### src/rtl/mem_port_arbiter_pkg.sv
// Shared definitions for the memory port arbiter.
// - state_e : FSM states (idle, access in flight, completion pulse)
// - PrioData / PrioRr : arbitration mode selectors for PRIO_MODE
// - ChI / ChD : channel identifiers (instruction fetch, load/store)
// - arb_winner : picks the winner when both channels request at once
package mem_port_arbiter_pkg;

  typedef enum logic [1:0] {
    StIdle = 2'd0,
    StBusy = 2'd1,
    StDone = 2'd2
  } state_e;

  localparam int unsigned PrioData = 0;
  localparam int unsigned PrioRr   = 1;

  localparam logic ChI = 1'b0;
  localparam logic ChD = 1'b1;

  // Contention winner; round-robin hands the grant to the channel not served last.
  function automatic logic arb_winner(input int unsigned mode, input logic last_grant);
    case (mode)
      PrioData: return ChD;
      PrioRr:   return (last_grant == ChI) ? ChD : ChI;
      default:  return ChD;
    endcase
  endfunction

endpackage

### src/rtl/sat_counter.sv
// Saturating up-counter with synchronous active-high clear.
// Ports:
//   clk - clock
//   clr - synchronous clear (wins over inc)
//   inc - count enable; ignored once the counter reaches all-ones
//   cnt - current count
module sat_counter #(
  parameter int unsigned CNT_WIDTH = 16
) (
  input  logic                 clk,
  input  logic                 clr,
  input  logic                 inc,
  output logic [CNT_WIDTH-1:0] cnt
);

  logic [CNT_WIDTH-1:0] cnt_q;

  always_ff @(posedge clk) begin
    if (clr) begin
      cnt_q <= '0;
    end else if (inc && (cnt_q != {CNT_WIDTH{1'b1}})) begin
      cnt_q <= cnt_q + 1'b1;
    end
  end

  assign cnt = cnt_q;

endmodule

### src/rtl/mem_port_arbiter.sv
// Shares one multi-cycle single-ported memory between the instruction-fetch channel (1)
// and the load/store channel (2). One access is in flight at a time; the served channel
// sees a one-cycle ready pulse with its data. Per-channel stall cycles are counted.
// Ports:
//   Clk, Reset_N                  - clock; synchronous active-high reset
//   readM1, address1, data1, ready1 - fetch channel request / completion
//   readM2, writeM2, address2, wdata2, rdata2, ready2 - load/store channel
//   mem_read, mem_write, mem_addr, mem_wdata, mem_rdata, mem_ack - memory side
//   num_stall1, num_stall2        - saturating stall-cycle counters
module mem_port_arbiter
  import mem_port_arbiter_pkg::*;
#(
  parameter int unsigned WORD_SIZE  = 16,
  parameter int unsigned ADDR_WIDTH = 16,
  parameter int unsigned PRIO_MODE  = 0,
  parameter int unsigned CNT_WIDTH  = 16
) (
  input  logic                  Clk,
  input  logic                  Reset_N,
  input  logic                  readM1,
  input  logic [ADDR_WIDTH-1:0] address1,
  output logic [WORD_SIZE-1:0]  data1,
  output logic                  ready1,
  input  logic                  readM2,
  input  logic                  writeM2,
  input  logic [ADDR_WIDTH-1:0] address2,
  input  logic [WORD_SIZE-1:0]  wdata2,
  output logic [WORD_SIZE-1:0]  rdata2,
  output logic                  ready2,
  output logic                  mem_read,
  output logic                  mem_write,
  output logic [ADDR_WIDTH-1:0] mem_addr,
  output logic [WORD_SIZE-1:0]  mem_wdata,
  input  logic [WORD_SIZE-1:0]  mem_rdata,
  input  logic                  mem_ack,
  output logic [CNT_WIDTH-1:0]  num_stall1,
  output logic [CNT_WIDTH-1:0]  num_stall2
);

  state_e                state_q, state_d;
  logic                  grant_q, grant_d;
  logic                  last_grant_q, last_grant_d;
  logic                  mem_read_q, mem_read_d;
  logic                  mem_write_q, mem_write_d;
  logic [ADDR_WIDTH-1:0] mem_addr_q, mem_addr_d;
  logic [WORD_SIZE-1:0]  mem_wdata_q, mem_wdata_d;
  logic                  ready1_q, ready1_d;
  logic                  ready2_q, ready2_d;
  logic [WORD_SIZE-1:0]  data1_q, data1_d;
  logic [WORD_SIZE-1:0]  rdata2_q, rdata2_d;

  logic req1, req2, winner;

  assign req1 = readM1;
  assign req2 = readM2 | writeM2;

  always_comb begin
    if (req1 && req2) begin
      winner = arb_winner(PRIO_MODE, last_grant_q);
    end else if (req2) begin
      winner = ChD;
    end else begin
      winner = ChI;
    end
  end

  always_comb begin
    state_d      = state_q;
    grant_d      = grant_q;
    last_grant_d = last_grant_q;
    mem_read_d   = mem_read_q;
    mem_write_d  = mem_write_q;
    mem_addr_d   = mem_addr_q;
    mem_wdata_d  = mem_wdata_q;
    ready1_d     = 1'b0;
    ready2_d     = 1'b0;
    data1_d      = data1_q;
    rdata2_d     = rdata2_q;

    case (state_q)
      StIdle: begin
        if (req1 || req2) begin
          state_d      = StBusy;
          grant_d      = winner;
          last_grant_d = winner;
          if (winner == ChD) begin
            // A write wins over a simultaneous read request.
            mem_write_d = writeM2;
            mem_read_d  = ~writeM2;
            mem_addr_d  = address2;
            mem_wdata_d = wdata2;
          end else begin
            mem_write_d = 1'b0;
            mem_read_d  = 1'b1;
            mem_addr_d  = address1;
            mem_wdata_d = '0;
          end
        end
      end
      StBusy: begin
        if (mem_ack) begin
          state_d     = StDone;
          mem_read_d  = 1'b0;
          mem_write_d = 1'b0;
          if (grant_q == ChI) begin
            ready1_d = 1'b1;
            data1_d  = mem_rdata;
          end else begin
            ready2_d = 1'b1;
            if (mem_read_q) begin
              rdata2_d = mem_rdata;
            end
          end
        end
      end
      StDone: begin
        // Requests are ignored here so a held request starts a fresh access from idle.
        state_d = StIdle;
      end
      default: begin
        state_d = StIdle;
      end
    endcase
  end

  always_ff @(posedge Clk) begin
    if (Reset_N) begin
      state_q      <= StIdle;
      grant_q      <= ChI;
      last_grant_q <= ChI;
      mem_read_q   <= 1'b0;
      mem_write_q  <= 1'b0;
      mem_addr_q   <= '0;
      mem_wdata_q  <= '0;
      ready1_q     <= 1'b0;
      ready2_q     <= 1'b0;
      data1_q      <= '0;
      rdata2_q     <= '0;
    end else begin
      state_q      <= state_d;
      grant_q      <= grant_d;
      last_grant_q <= last_grant_d;
      mem_read_q   <= mem_read_d;
      mem_write_q  <= mem_write_d;
      mem_addr_q   <= mem_addr_d;
      mem_wdata_q  <= mem_wdata_d;
      ready1_q     <= ready1_d;
      ready2_q     <= ready2_d;
      data1_q      <= data1_d;
      rdata2_q     <= rdata2_d;
    end
  end

  assign mem_read  = mem_read_q;
  assign mem_write = mem_write_q;
  assign mem_addr  = mem_addr_q;
  assign mem_wdata = mem_wdata_q;
  assign ready1    = ready1_q;
  assign ready2    = ready2_q;
  assign data1     = data1_q;
  assign rdata2    = rdata2_q;

  // A cycle counts as stalled while the request is up and its ready has not arrived.
  sat_counter #(
    .CNT_WIDTH(CNT_WIDTH)
  ) u_stall1 (
    .clk(Clk),
    .clr(Reset_N),
    .inc(req1 & ~ready1_q),
    .cnt(num_stall1)
  );

  sat_counter #(
    .CNT_WIDTH(CNT_WIDTH)
  ) u_stall2 (
    .clk(Clk),
    .clr(Reset_N),
    .inc(req2 & ~ready2_q),
    .cnt(num_stall2)
  );

endmodule

### config.mk
export PLATFORM = ihp-sg13g2
export DESIGN_NAME = mem_port_arbiter
export DESIGN_NICKNAME = d
export VERILOG_FILES = /design/src/rtl/mem_port_arbiter_pkg.sv /design/src/rtl/sat_counter.sv /design/src/rtl/mem_port_arbiter.sv
export SDC_FILE = /design/constraint.sdc
export NUM_CORES = 1
export LEC_CHECK = 0
export BUFFER_PORTS_ARGS = -buffer_cell sg13g2_buf_4
export CORE_ASPECT_RATIO = 0.6
export CORE_MARGIN = 22
export CORE_UTILIZATION = 32
export CTS_BUF_LIST = sg13g2_buf_8
export DETAILED_ROUTE_END_ITERATION = 8
export PLACE_DENSITY = 0.51
export SLEW_MARGIN = 40
export SYNTH_ARGS = -nofsm -noshare
export SYNTH_HDL_FRONTEND = slang
export SYNTH_SLANG_ARGS = --single-unit
export TNS_END_PERCENT = 100
### constraint.sdc
create_clock -name Clk -period 2.3 [get_ports Clk]
set_input_delay 0.46 -clock Clk [delete_from_list [all_inputs] [get_ports Clk]]
set_output_delay 0.46 -clock Clk [all_outputs]
set_load 0.01 [all_outputs]
Yosys cells after proc, flatten, opt, wreduce, memory -nomap -nowiden
Index checks and enable logic that the tools add are counted.

cells by class
  bitwise gates (word level) = 9
  magnitude comparators = 0
  multiply operators = 0
  reduce and logical (&&, ||, !) cells = 12
  div/mod/pow operators = 0
  equality and inequality tests = 5
  muxes and demuxes = 16
  shifts and indexed selects = 0
  add/sub/neg operators = 2

operators with widths
  cell                                                                    number
  16-bit by 1-bit adder with 16-bit output (second input constant)        2
  16-bit two-way mux                                                      2
  16-bit inequality test (second input constant)                          2
  1-bit two-way mux                                                       9
  1-bit inverter                                                          6
  3-bit AND reduction                                                     2
  2-bit two-way mux                                                       2
  2-bit inequality test (second input constant)                           2
  1-bit case mux with 2 select lines                                      2
  2-bit case mux with 2 select lines                                      1
  2-bit AND reduction                                                     2
  4-bit AND reduction                                                     1
  1-bit logical AND                                                       3
  3-bit OR reduction                                                      1
  1-bit bitwise AND                                                       2
  2-bit by 1-bit equality test with 1-bit output (second input constant)  1
  2-bit logical NOT                                                       1
  2-bit nonzero test                                                      1
  1-bit logical OR                                                        1
  1-bit OR                                                                1

word-level totals
  input port bits = 70
  word-level logic and storage cells = 56
  bits in latches = 0
  memories kept = 0
  ROM bits = 0
  bits in writable memories = 0
  flip-flop bits (word level) = 103
  output and inout port bits = 100

Depth between registers and ports, before layout
Gate-level depths: netlist of run 1.

  depth in word-level cells = 6
  gate-level depth with buffers = 7
  gate-level depth less buffers = 4

Cells and area by module
Synthesis of run 1 repeated with hierarchy kept, for this count alone.

second synthesis, totals
  cells, all modules = 508
  area total of the unflattened synthesis = 9048.4 µm²

by module, submodules not included
  module            instances  cells an instance  area an instance (µm²)
  mem_port_arbiter  1          316                5905.8
  sat_counter       2          96                 1571.3

Worst setup path after synthesis of run 1
No wires, ideal clock.

  kind = input-to-reg
  from = in readM1
  to = reg u_stall1.cnt_q[5], in the netlist u_stall1.cnt[5]
  slack = 0.907 ns
  arrival time = 1.271 ns
  buffers on the path = 2
  cell stages on the path = 6
  path through = nand3b_1 -> buf_1 -> or3_1 -> buf_1 -> nor3_1 -> mux2_1

on the way
  longest elaborated chain between the ends = 2

RTL lines
  what                  line                     source
  from (decl)           mem_port_arbiter.sv:20   input logic readM1,
  1-bit bitwise AND     mem_port_arbiter.sv:169  .inc(req1 & ~ready1_q),
  1-bit logical AND     sat_counter.sv:21        end else if (inc && (cnt_q != {CNT_WIDTH{1'b1}})) begin
  to (signal assigned)  sat_counter.sv:22        cnt_q <= cnt_q + 1'b1;
  to (decl)             sat_counter.sv:16        logic [CNT_WIDTH-1:0] cnt_q;

Every way passes these cells.
A chain may end at the register's enable or synchronous reset.

Worst setup path in the final report of run 1
  from = in readM2
  to = reg mem_addr_q[9], in the netlist mem_addr[9]

on the way
  longest elaborated chain between the ends = 4

RTL lines
  what                                                    line                                            source
  from (decl)                                             mem_port_arbiter.sv:24                          input logic readM2,
  1-bit OR (*)                                            mem_port_arbiter.sv:55                          assign req2 = readM2 | writeM2;
  1-bit two-way mux or 1-bit logical AND (tied branches)  mem_port_arbiter.sv:60, mem_port_arbiter.sv:58
  1-bit two-way mux                                       mem_port_arbiter.sv:58                          if (req1 && req2) begin
  16-bit two-way mux                                      mem_port_arbiter.sv:86                          if (winner == ChD) begin
  to (signal assigned)                                    mem_port_arbiter.sv:145                         mem_addr_q <= mem_addr_d;
  to (decl)                                               mem_port_arbiter.sv:45                          logic [ADDR_WIDTH-1:0] mem_addr_q, mem_addr_d;

Mark *: on every way between the ends. The rest lies on a longest branch, timed or not.

==> results by group, run 1 <==
Timing
  • Skew final: 6.418 ps
  • Number of endpoints with negative hold slack in the final report: 0
  • Setup repair after global routing missed its margin: no
  • Aggregate negative setup slack: 0 ps
  • Relative slew slack: 86.13%
  • Number of max-fanout violations in the final report: 1
  • Pin slew with the least headroom to its limit: around 350 ps
  • Final critical-path share of the clock period: about two thirds
  • Top achievable clock speed: 668.3 MHz
  • Final number of setup-violating endpoints: 0
  • Final worst hold slack: 305.9 ps
  • Slew Limit Fails: 0
  • Time the worst path needs with I/O delays and setup: 1496 ps
  • Worst setup margin: 803.6 ps

Floorplanning
  • Core ar.: 0.02770 sq mm
  • Die span in x: 259.8 um
  • Die Y-Extent: 173.5 um
  • Number of core rows: 34
  • Io pins: 170
  • Total Die Area: 0.04507 sq mm
  • Starting density of the core: approximately a third
  • Number of tap cells inserted: 0

Yosys
  • Post-Syn Area: 0.008941 sq mm
  • Post-synth top area cell: dfrbpq_1
  • Main area contributors after synthesis: dfrbpq_1, nand2_1, nor2_1
  • Seq/Total Area, Yosys: between 50% and 60%
  • Synth Warn #: 1
  • Cells after Synth: 534
  • Unique cell type count in the Yosys netlist: 27
  • Synthesized flop and latch total: 103
  • Post-synth top area share: 56.44%
  • Post-Synthesis Mean Instance Area: 16.74 sq um

Global route
  • Maximum number of pins on one net before global-route repair: 17
  • First-pass GRT wire length: 34330 um
  • Global-route total usage across every layer: under 10%
  • Via count of the first global-routing pass: 4794
  • Remaining global-route overflow: 0
  • Initial antenna violation count: 0

Critical path
  • Worst Path Arrival: 1600 ps
  • Kind of end point of the critical path: flop
  • Worst setup path class: primary input to flop
  • Kind of start point of the critical path: primary input
  • CP Data Required Time: around 2400 ps
  • Number of buffers and inverters on the critical path: 4
  • Sequence of cells on the critical path: buf_4 > or2_1 > buf_1 > buf_1 > buf_1 > mux2_1 > nor2_1 > nor3_1
  • Top fanout value on the critical path: 7
  • CP most frequent cell: buf_1
  • Cell with the largest stage delay on the worst path: buf_1
  • Flop2flop setup slack: 920 ps
  • Largest incremental delay on the critical path: 250 ps
  • Critical path's top delay family: buffers and inverters

Finish
  • Fraction of layout cells with a size suffix above 1: 22.45%
  • Leading cell types in the layout, fill and taps excluded: buf_4, dfrbpq_1, tiehi
  • Total Nets Final: 896
  • Number of antenna repair diodes: 0
  • Count of non-filler cells in the finished layout: 833
  • Leading cell type in the layout, fill and taps excluded: buf_4
  • Relative area change from synthesis to final layout: 40.67%
  • Final Cell Area: 0.01258 sq mm

CTS
  • Number of clock sinks: between 100 and 150
  • Clock Root Buffer: buf_8
  • TritonCTS Buffers: 17
  • Cts-stage hold buffer count: 0
  • Count of instances resized after the clock tree is built: 0
  • Worst-path clk slew: 30 ps
  • Post-CTS Setup Bufs: 0
  • Clk Latency, worst-skew pair: 230 ps
  • H-tree depth: 4
  • Clock tree from TritonCTS: done
  • Largest buffer count on any clock path: 2

Drt
  • DRC violation count after routing: 0
  • Final Routed Wirelength: roughly 22000 um
  • Detail-routed via count per cell: 5.322
  • Metal4 wire len: 197 um
  • Antenna viol nets, final: 0
  • Overall via count from detail_route: between 4k and 5k
  • Top layer used by detailed routing: Metal4
  • Detailed-route wire length per cell: 26.74 um
  • Metal3 layer wire length in the routed design: 10360 um
  • Detailed-routing iteration count for the pre-antenna-repair pass: 4
  • Metal2 wire length: 11720 um
  • Starting DRC count in detailed routing: 170

Job
  • Max-capacitance violation count: 0

Min path
  • Min-delay worst type: flop to flop

Power
  • Switching portion of total power: 17.18%
  • Largest voltage drop on the vdd net: approximately 4000 uV
  • Sw power: 0.0006781 W
  • Power density normalized to cell area: between 300 and 400 mW/mm^2
  • Internal Power: 0.003267 W
  • Leakage Power: 1015 nW
  • Combinational share of power: 9.6%
  • Clock network fraction of design power: 25.5%
  • Portion of total power attributed to sequential cells: 64.9%

Outcome
  • Status: finished, violations left
  • Violated checks: fanout limit

Placement
  • Number of buffer cells added on primary ports: between 150 and 200
  • Standard cell area after detailed placement: 0.01213 sq mm
  • Placed Cells incl. Taps: 807
  • HPWL reported at the end of detailed placement: 18510 um
  • Dpl ws: 550.7 ps
  • Routability Congestion: 0.5676
==> worst register-to-register path: stages, from the launching register on <==
cell	delay, ps
dfrbpq_1	180
nand3b_1	260
nor2_1	370
buf_1	270
nand2_1	100
a21oi_1	70
==> Yosys cell counts <==
master	count
o21ai_1	9
a22oi_1	16
buf_2	3
nor4_2	1
nand2b_1	2
inv_1	17
nand2_1	76
or3_1	1
mux2_1	23
nor2b_1	13
nor4_1	7
nor2_1	74
or2_1	6
or4_1	3
and2_1	4
nand3b_1	5
dfrbpq_1	103
buf_8	1
nand4_1	11
a21oi_1	57
buf_1	34
and4_1	6
tiehi	1
nor3_1	44
nand3_1	14
and3_1	1
a221oi_1	2
==> path summary, 6_finish.rpt <==
kind / end / start / cells past startpoint
setup / recovery: mem_addr[9] / readM2 / 8
hold / removal: rdata2[7] / rdata2[7] / 2
setup reg to reg: data1[14] / state_q[1] / 5
hold reg to reg: rdata2[7] / rdata2[7] / 2
==> logic make-up after synthesis <==
logic type / after synthesis / synth area share [%]
buffers and inverters: 55 / 4.363
muxes: 23 / 4.668
AOI/OAI and AO/OA: 84 / 8.963
and+or+nand+nor: 268 / 25.49
DFF: 103 / 56.44
other: 1 / 0.08117
==> routing by layer <==
layer | vias up | global-route usage [%]
Metal2 | 1998 | 15.74
Metal1 | 2398 | -
Metal4 | 0 | 0.04813
Metal5 | - | 0
Metal3 | 37 | 11.17
==> power groups by stage <==
stage	logic [W]	registers [W]	clock network [W]
final	0.000379	0.00256	0.00101
after global routing	0.000421	0.00257	0.00111
after CTS	0.000383	0.00256	0.00105
after detailed placement	0.000382	0.00259	0
after global placement	0.000379	0.00258	0
after floorplan	0.000156	0.00259	0
==> state kept, by name, summed over array words and instances, names as in the netlist <==
name and flops:
data1 16, grant_q 1, mem_addr 16, mem_read 1, mem_wdata 16, mem_write 1, rdata2 16, ready1 1
ready2 1, state_q 2, u_stall1.cnt 16, u_stall2.cnt 16
==> stage by stage <==
step | utilization [%] | total power [W]
after floorplan | - | 0.002744
after global placement | 43.78 | 0.002963
after detailed placement | 43.78 | 0.002968
after CTS | 45.41 | 0.003993
after global routing | 45.41 | 0.004093
final | 45.41 | 0.003946
==> cell type report <==
type / count / area (sq um)
repair buffers: 209 / 2743
tie cells: 103 / 747.5
clock buffers: 17 / 401.0
inverters: 17 / 92.53
fillers: 1681 / 15120
multi-input cells: 375 / 3498
clock inverters: 9 / 48.99
flip-flops and latches: 103 / 5046
Note: power is estimated with default switching activity, not from simulation.
==> inputs of run 2 (changes only) <==
--- a/config.mk
+++ b/config.mk
@@ -11,7 +11,7 @@
 export CORE_UTILIZATION = 32
 export CTS_BUF_LIST = sg13g2_buf_8
 export DETAILED_ROUTE_END_ITERATION = 8
-export PLACE_DENSITY = 0.51
+export PLACE_DENSITY = 0.53
 export SLEW_MARGIN = 40
 export SYNTH_ARGS = -nofsm -noshare
 export SYNTH_HDL_FRONTEND = slang
==> constraint.sdc (replaced) <==
create_clock -name Clk -period 1.3 [get_ports Clk]
set_input_delay 0.26 -clock Clk [delete_from_list [all_inputs] [get_ports Clk]]
set_output_delay 0.26 -clock Clk [all_outputs]
set_load 0.01 [all_outputs]
==> run 2 against run 1 <==
Net effect:
- the run still ends with fanout limit unresolved
- combinational power grew 85%
- clock skew is essentially flat
- sequential share of layout area shrank 0.99 points
- worst hold slack lost 110 ps
- sequential cell count is the same
- critical path depth shrank 4
- critical path type is now flop to flop
- largest cell class unchanged
- utilization grew 1.2 points
- total power grew 78%
- global-route usage is essentially flat
- cell count grew 4.3%
- clock power grew 79%
==> results by group, run 2 (synthesis results as in run 1) <==
CTS
  • Number of clock sinks: 103
  • Worst-path clk slew: ~40 ps
  • Clock Root Buffer: buf_8
  • Largest buffer count on any clock path: 2
  • TritonCTS Buffers: 17
  • Cts-stage hold buffer count: 0
  • Clk Latency, worst-skew pair: 230 ps
  • H-tree depth: 4
  • Post-CTS Setup Bufs: 0
  • Count of instances resized after the clock tree is built: 0
  • Clock tree from TritonCTS: done

Floorplanning
  • Starting density of the core: 32.28%
  • Io pins: 170
  • Die span in x: 259.8 um
  • Die Y-Extent: 173.5 um
  • Number of core rows: 34
  • Core ar.: about 0.028 sq mm
  • Number of tap cells inserted: 0
  • Total Die Area: 0.04507 sq mm

Timing
  • Time the worst path needs with I/O delays and setup: 1144 ps
  • Pin slew with the least headroom to its limit: 279.4 ps
  • Final critical-path share of the clock period: 87.97%
  • Aggregate negative setup slack: 0 ps
  • Top achievable clock speed: approximately 900 MHz
  • Number of max-fanout violations in the final report: 1
  • Slew Limit Fails: 0
  • Skew final: approximately 6 ps
  • Number of endpoints with negative hold slack in the final report: 0
  • Relative slew slack: 88.85%
  • Worst setup margin: 156.3 ps
  • Final number of setup-violating endpoints: 0
  • Setup repair after global routing missed its margin: no

Power
  • Clock network fraction of design power: 25.7%
  • Largest voltage drop on the vdd net: about 20000 uV
  • Power density normalized to cell area: 545.1 mW/mm^2
  • Switching portion of total power: 17.50%
  • Portion of total power attributed to sequential cells: 64.3%
  • Internal Power: 0.005799 W
  • Sw power: 0.001231 W
  • Combinational share of power: 10.0%
  • Leakage Power: 1001 nW

Drt
  • Top layer used by detailed routing: Metal4
  • Starting DRC count in detailed routing: 131
  • Metal3 layer wire length in the routed design: 11350 um
  • DRC violation count after routing: 0
  • Detailed-route wire length per cell: 25.76 um
  • Final Routed Wirelength: 22380 um
  • Detailed-routing iteration count for the pre-antenna-repair pass: 4
  • Overall via count from detail_route: around 4.6k
  • Metal2 wire length: 10870 um
  • Detail-routed via count per cell: 5.287
  • Metal4 wire len: 163 um
  • Antenna viol nets, final: 0

Finish
  • Leading cell types in the layout, fill and taps excluded: buf_4, dfrbpq_1, tiehi
  • Total Nets Final: ~930
  • Fraction of layout cells with a size suffix above 1: 23.36%
  • Number of antenna repair diodes: 0
  • Relative area change from synthesis to final layout: 44.24%
  • Count of non-filler cells in the finished layout: a little under 900
  • Leading cell type in the layout, fill and taps excluded: buf_4

Global route
  • Global-route total usage across every layer: 6.637%
  • Via count of the first global-routing pass: 4994
  • Maximum number of pins on one net before global-route repair: 17
  • Initial antenna violation count: 0
  • Remaining global-route overflow: 0
  • First-pass GRT wire length: 34550 um

Placement
  • Dpl ws: approximately 67 ps
  • Placed Cells incl. Taps: 843
  • Routability Congestion: between 0.5 and 0.6
  • Number of buffer cells added on primary ports: 169
  • HPWL reported at the end of detailed placement: roughly 18000 um

Outcome
  • Status: finished, violations left
  • Violated checks: fanout limit

Critical path
  • Kind of end point of the critical path: flop
  • Largest incremental delay on the critical path: 240 ps
  • Cell with the largest stage delay on the worst path: nand4_1
  • Worst Path Arrival: 1260 ps
  • Sequence of cells on the critical path: nand4_1 > or2_1 > nor4_1 > mux2_1
  • CP Data Required Time: between 1000 and 1500 ps
  • Flop2flop setup slack: 160 ps
  • Top fanout value on the critical path: 5
  • Kind of start point of the critical path: flop
  • Worst setup path class: flop to flop

Min path
  • Min-delay worst type: primary input to flop

Job
  • Max-capacitance violation count: 0
run 2: cell count changes in the layout (fill, tap and decap cells not counted):
cell and change:
buf_1 +20, buf_2 +14, buf_8 +2
run 2: cell type report:
cell class | instances | area [sq um]
Timing Repair Buffer | 245 | 3063
Inverter | 17 | 92.53
Clock buffer | 17 | 401.0
Clock inverter | 9 | 48.99
Sequential cell | 103 | 5046
Tie cell | 103 | 747.5
Multi-Input combinational cell | 375 | 3498
Fill cell | 1666 | 14800
run 2: metrics by stage:
step	utilization, %	instance area [sq um]	hold WS (ps)	power [W]
2_1_floorplan	-	9682	286.4	0.004855
3_3_place_gp	44.94	12450	293.0	0.005268
3_5_place_dp	44.94	12450	295.5	0.005273
4_1_cts	46.56	12900	169.1	0.007106
5_1_grt	46.56	12900	173.3	0.007283
6_report	46.56	12900	191.3	0.007031
run 2: path summary, 6_finish.rpt:
path                      end             from  cells past startpoint
max reg2reg  u_stall1.cnt[10]  u_stall1.cnt[8]                      4
min reg2reg         rdata2[1]        rdata2[1]                      2
min                 mem_write          Reset_N                      2
max          u_stall1.cnt[10]  u_stall1.cnt[8]                      4
run 2: worst max-delay path: cells and delay by family (launching register included):
kind          cells  cell delay (ps)
flops             1              230
mux               1              200
simple gates      3              600
run 2: per-layer routing:
| metal | vias up | global-route usage (%) |
|---|---|---|
| Metal5 | - | 0 |
| Metal3 | 46 | 12.08 |
| Metal1 | 2473 | - |
| Metal4 | 0 | 0 |
| Metal2 | 2075 | 14.70 |
run 2: power groups by stage:
stage	combinational, W	sequential (W)	clock [W]
CTS	0.000709	0.00452	0.00188
global route	0.000775	0.00453	0.00198
detailed placement	0.000706	0.00457	0
floorplan	0.000275	0.00458	0
finish	0.000703	0.00452	0.00181
global placement	0.000705	0.00456	0
==> inputs of run 3 (changes only) <==
--- a/config.mk
+++ b/config.mk
@@ -11,6 +11,7 @@
 export CORE_UTILIZATION = 32
 export CTS_BUF_LIST = sg13g2_buf_8
 export DETAILED_ROUTE_END_ITERATION = 8
+export GPL_TIMING_DRIVEN = 0
 export PLACE_DENSITY = 0.53
 export SLEW_MARGIN = 40
 export SYNTH_ARGS = -nofsm -noshare
==> run 3 against run 2 <==
Net effect:
- the run still ends with fanout limit unresolved
- worst setup slack worse by 100 ps
- utilization grew 0.51 points
- cell count increased by 0.12%
- critical endpoint is now u_stall2.cnt[14]
- final area is 1.1% higher
- clock-buffer cell count did not move
- sequential cell count did not move
==> results by group, run 3 (synthesis results as in run 1) <==
Power
  • Power density normalized to cell area: 541.1 mW/mm^2
  • Leakage Power: 992.3 nW
  • Final total power: 0.007055 W
  • Largest voltage drop on the vdd net: between 6000 and 7000 uV

Floorplanning
  • Die span in x: 259.8 um
  • Io pins: 170
  • Starting density of the core: 32.28%
  • Number of tap cells inserted: 0
  • Total Die Area: between 0.04 and 0.05 sq mm
  • Core ar.: around 0.028 sq mm
  • Die Y-Extent: 173.5 um
  • Number of core rows: 34

Drt
  • Final Routed Wirelength: 24270 um
  • Detailed-routing iteration count for the pre-antenna-repair pass: 4
  • Antenna viol nets, final: 0
  • Starting DRC count in detailed routing: approximately 160
  • DRC violation count after routing: 0
  • Detailed-route wire length per cell: 27.90 um
  • Overall via count from detail_route: 4621
  • Detail-routed via count per cell: 5.311

Global route
  • Remaining global-route overflow: 0
  • Global-route total usage across every layer: 7.061%
  • First-pass GRT wire length: roughly 36000 um
  • Initial antenna violation count: 0
  • Maximum number of pins on one net before global-route repair: 17
  • Via count of the first global-routing pass: approximately 5.0k

Timing
  • Relative slew slack: 89.66%
  • Number of max-fanout violations in the final report: 1
  • Final critical-path share of the clock period: 95.68%
  • Top achievable clock speed: 804.0 MHz
  • Skew final: 5.271 ps
  • Number of endpoints with negative hold slack in the final report: 0
  • Time the worst path needs with I/O delays and setup: 1244 ps
  • Pin slew with the least headroom to its limit: approximately 260 ps
  • Slew Limit Fails: 0
  • Final number of setup-violating endpoints: 0

CTS
  • Number of clock sinks: 103
  • Worst-path clk slew: 40 ps
  • TritonCTS Buffers: 17
  • Largest buffer count on any clock path: 2
  • Clock Root Buffer: buf_8
  • H-tree depth: 4
  • Cts-stage hold buffer count: 0
  • Clk Latency, worst-skew pair: 230 ps
  • Clock tree from TritonCTS: done

Finish
  • Total Nets Final: 933
  • Number of antenna repair diodes: 0
  • Leading cell type in the layout, fill and taps excluded: buf_4
  • Leading cell types in the layout, fill and taps excluded: buf_4, tiehi, dfrbpq_1
  • Final Cell Area: 0.01304 sq mm
  • Relative area change from synthesis to final layout: 45.82%
  • Fraction of layout cells with a size suffix above 1: between 20 and 30%

Critical path
  • Worst setup path class: flop to flop
  • Setup crit start: u_stall2.cnt[0]
  • Top fanout value on the critical path: 8
  • End of the critical path: u_stall2.cnt[14]
  • Sequence of cells on the critical path: buf_8 > nand4_1 > buf_1 > nor4_2 > buf_8 > nand3_1 > a221oi_1
  • Startpoint of the most critical register-to-register path: u_stall2.cnt[0]
  • Flop2flop setup slack: around 56 ps
  • Largest incremental delay on the critical path: 210 ps
  • Worst Path Arrival: 1330 ps
  • CP most frequent cell: buf_8
  • CP Data Required Time: about 1400 ps
  • Cell with the largest stage delay on the worst path: dfrbpq_1
  • Worst-case reg-to-reg path depth: 7
  • Kind of end point of the critical path: flop
  • R2r endpoint: u_stall2.cnt[14]
  • Kind of start point of the critical path: flop

Min path
  • Min-delay worst type: primary input to flop
  • Worst hold stages: 3

Placement
  • Number of buffer cells added on primary ports: 168
  • Routability Congestion: approximately 0.60
  • Standard cell area after detailed placement: between 0.01 and 0.015 sq mm
  • HPWL reported at the end of detailed placement: 19870 um

Outcome
  • Violated checks: fanout limit
  • Status: finished, violations left

Job
  • Max-capacitance violation count: 0
==> run 3: power breakdown <==
group	switching, W	internal (W)
Combinational	0.000357	0.000365
Clock	0.000828	0.000976
Sequential	0.0000624	0.00447
==> run 3: layer usage <==
layer	vias to the layer above	wire length [um]	global-route usage [%]
Metal1	2473	-	-
Metal2	2100	12160	15.74
Metal3	48	11930	12.78
Metal4	0	178	0
Metal5	-	0	0
==> run 3: worst min path at each step <==
stage / from / to / slack (ps)
6_report: mem_rdata[7] / data1[7] / 200
5_1_grt: mem_rdata[7] / data1[7] / 170
4_1_cts: mem_rdata[7] / data1[7] / 170
3_5_place_dp: rdata2[10] / rdata2[10] / 290
3_3_place_gp: rdata2[10] / rdata2[10] / 290
2_1_floorplan: grant_q / ready2 / 290
==> run 3: stage by stage <==
step	setup WS, ps	cells	hold slack, ps	utilization [%]	setup TNS (ps)
floorplan	64.16	636	286.4	-	0
global placement	-151.1	804	289.6	43.76	-3099
detailed placement	-325.4	830	294.4	44.44	-11070
CTS	2.192	857	173.8	46.31	0
global route	-48.34	870	169.5	47.07	-62.29
finish	56.22	870	196.9	47.07	0
==> run 3: cell type report <==
type | instances | area (sq um)
tie | 103 | 747.5
clock buffer | 17 | 401.0
timing repair buffer | 212 | 2816
clock inverter | 9 | 48.99
inverter | 17 | 92.53
multi-input combinational | 375 | 3607
sequential | 103 | 5049
fill | 1656 | 14660
buffer | 34 | 275.8
==> run 3: worst max-delay path: cells and delay by family, from the launching register on <==
kind	cells	cell delay (ps)
AO/OA/AOI/OAI	1	150
buffers and inverters	3	350
flip-flops	1	210
AND/OR/NAND/NOR	3	390
==> run 3: what timing repair did <==
item | CTS | global route
resized for setup | 12 | 22
pin swaps | 2 | 10
setup buffers | 2 | 16
endpoints found under the setup margin | 33 | 64
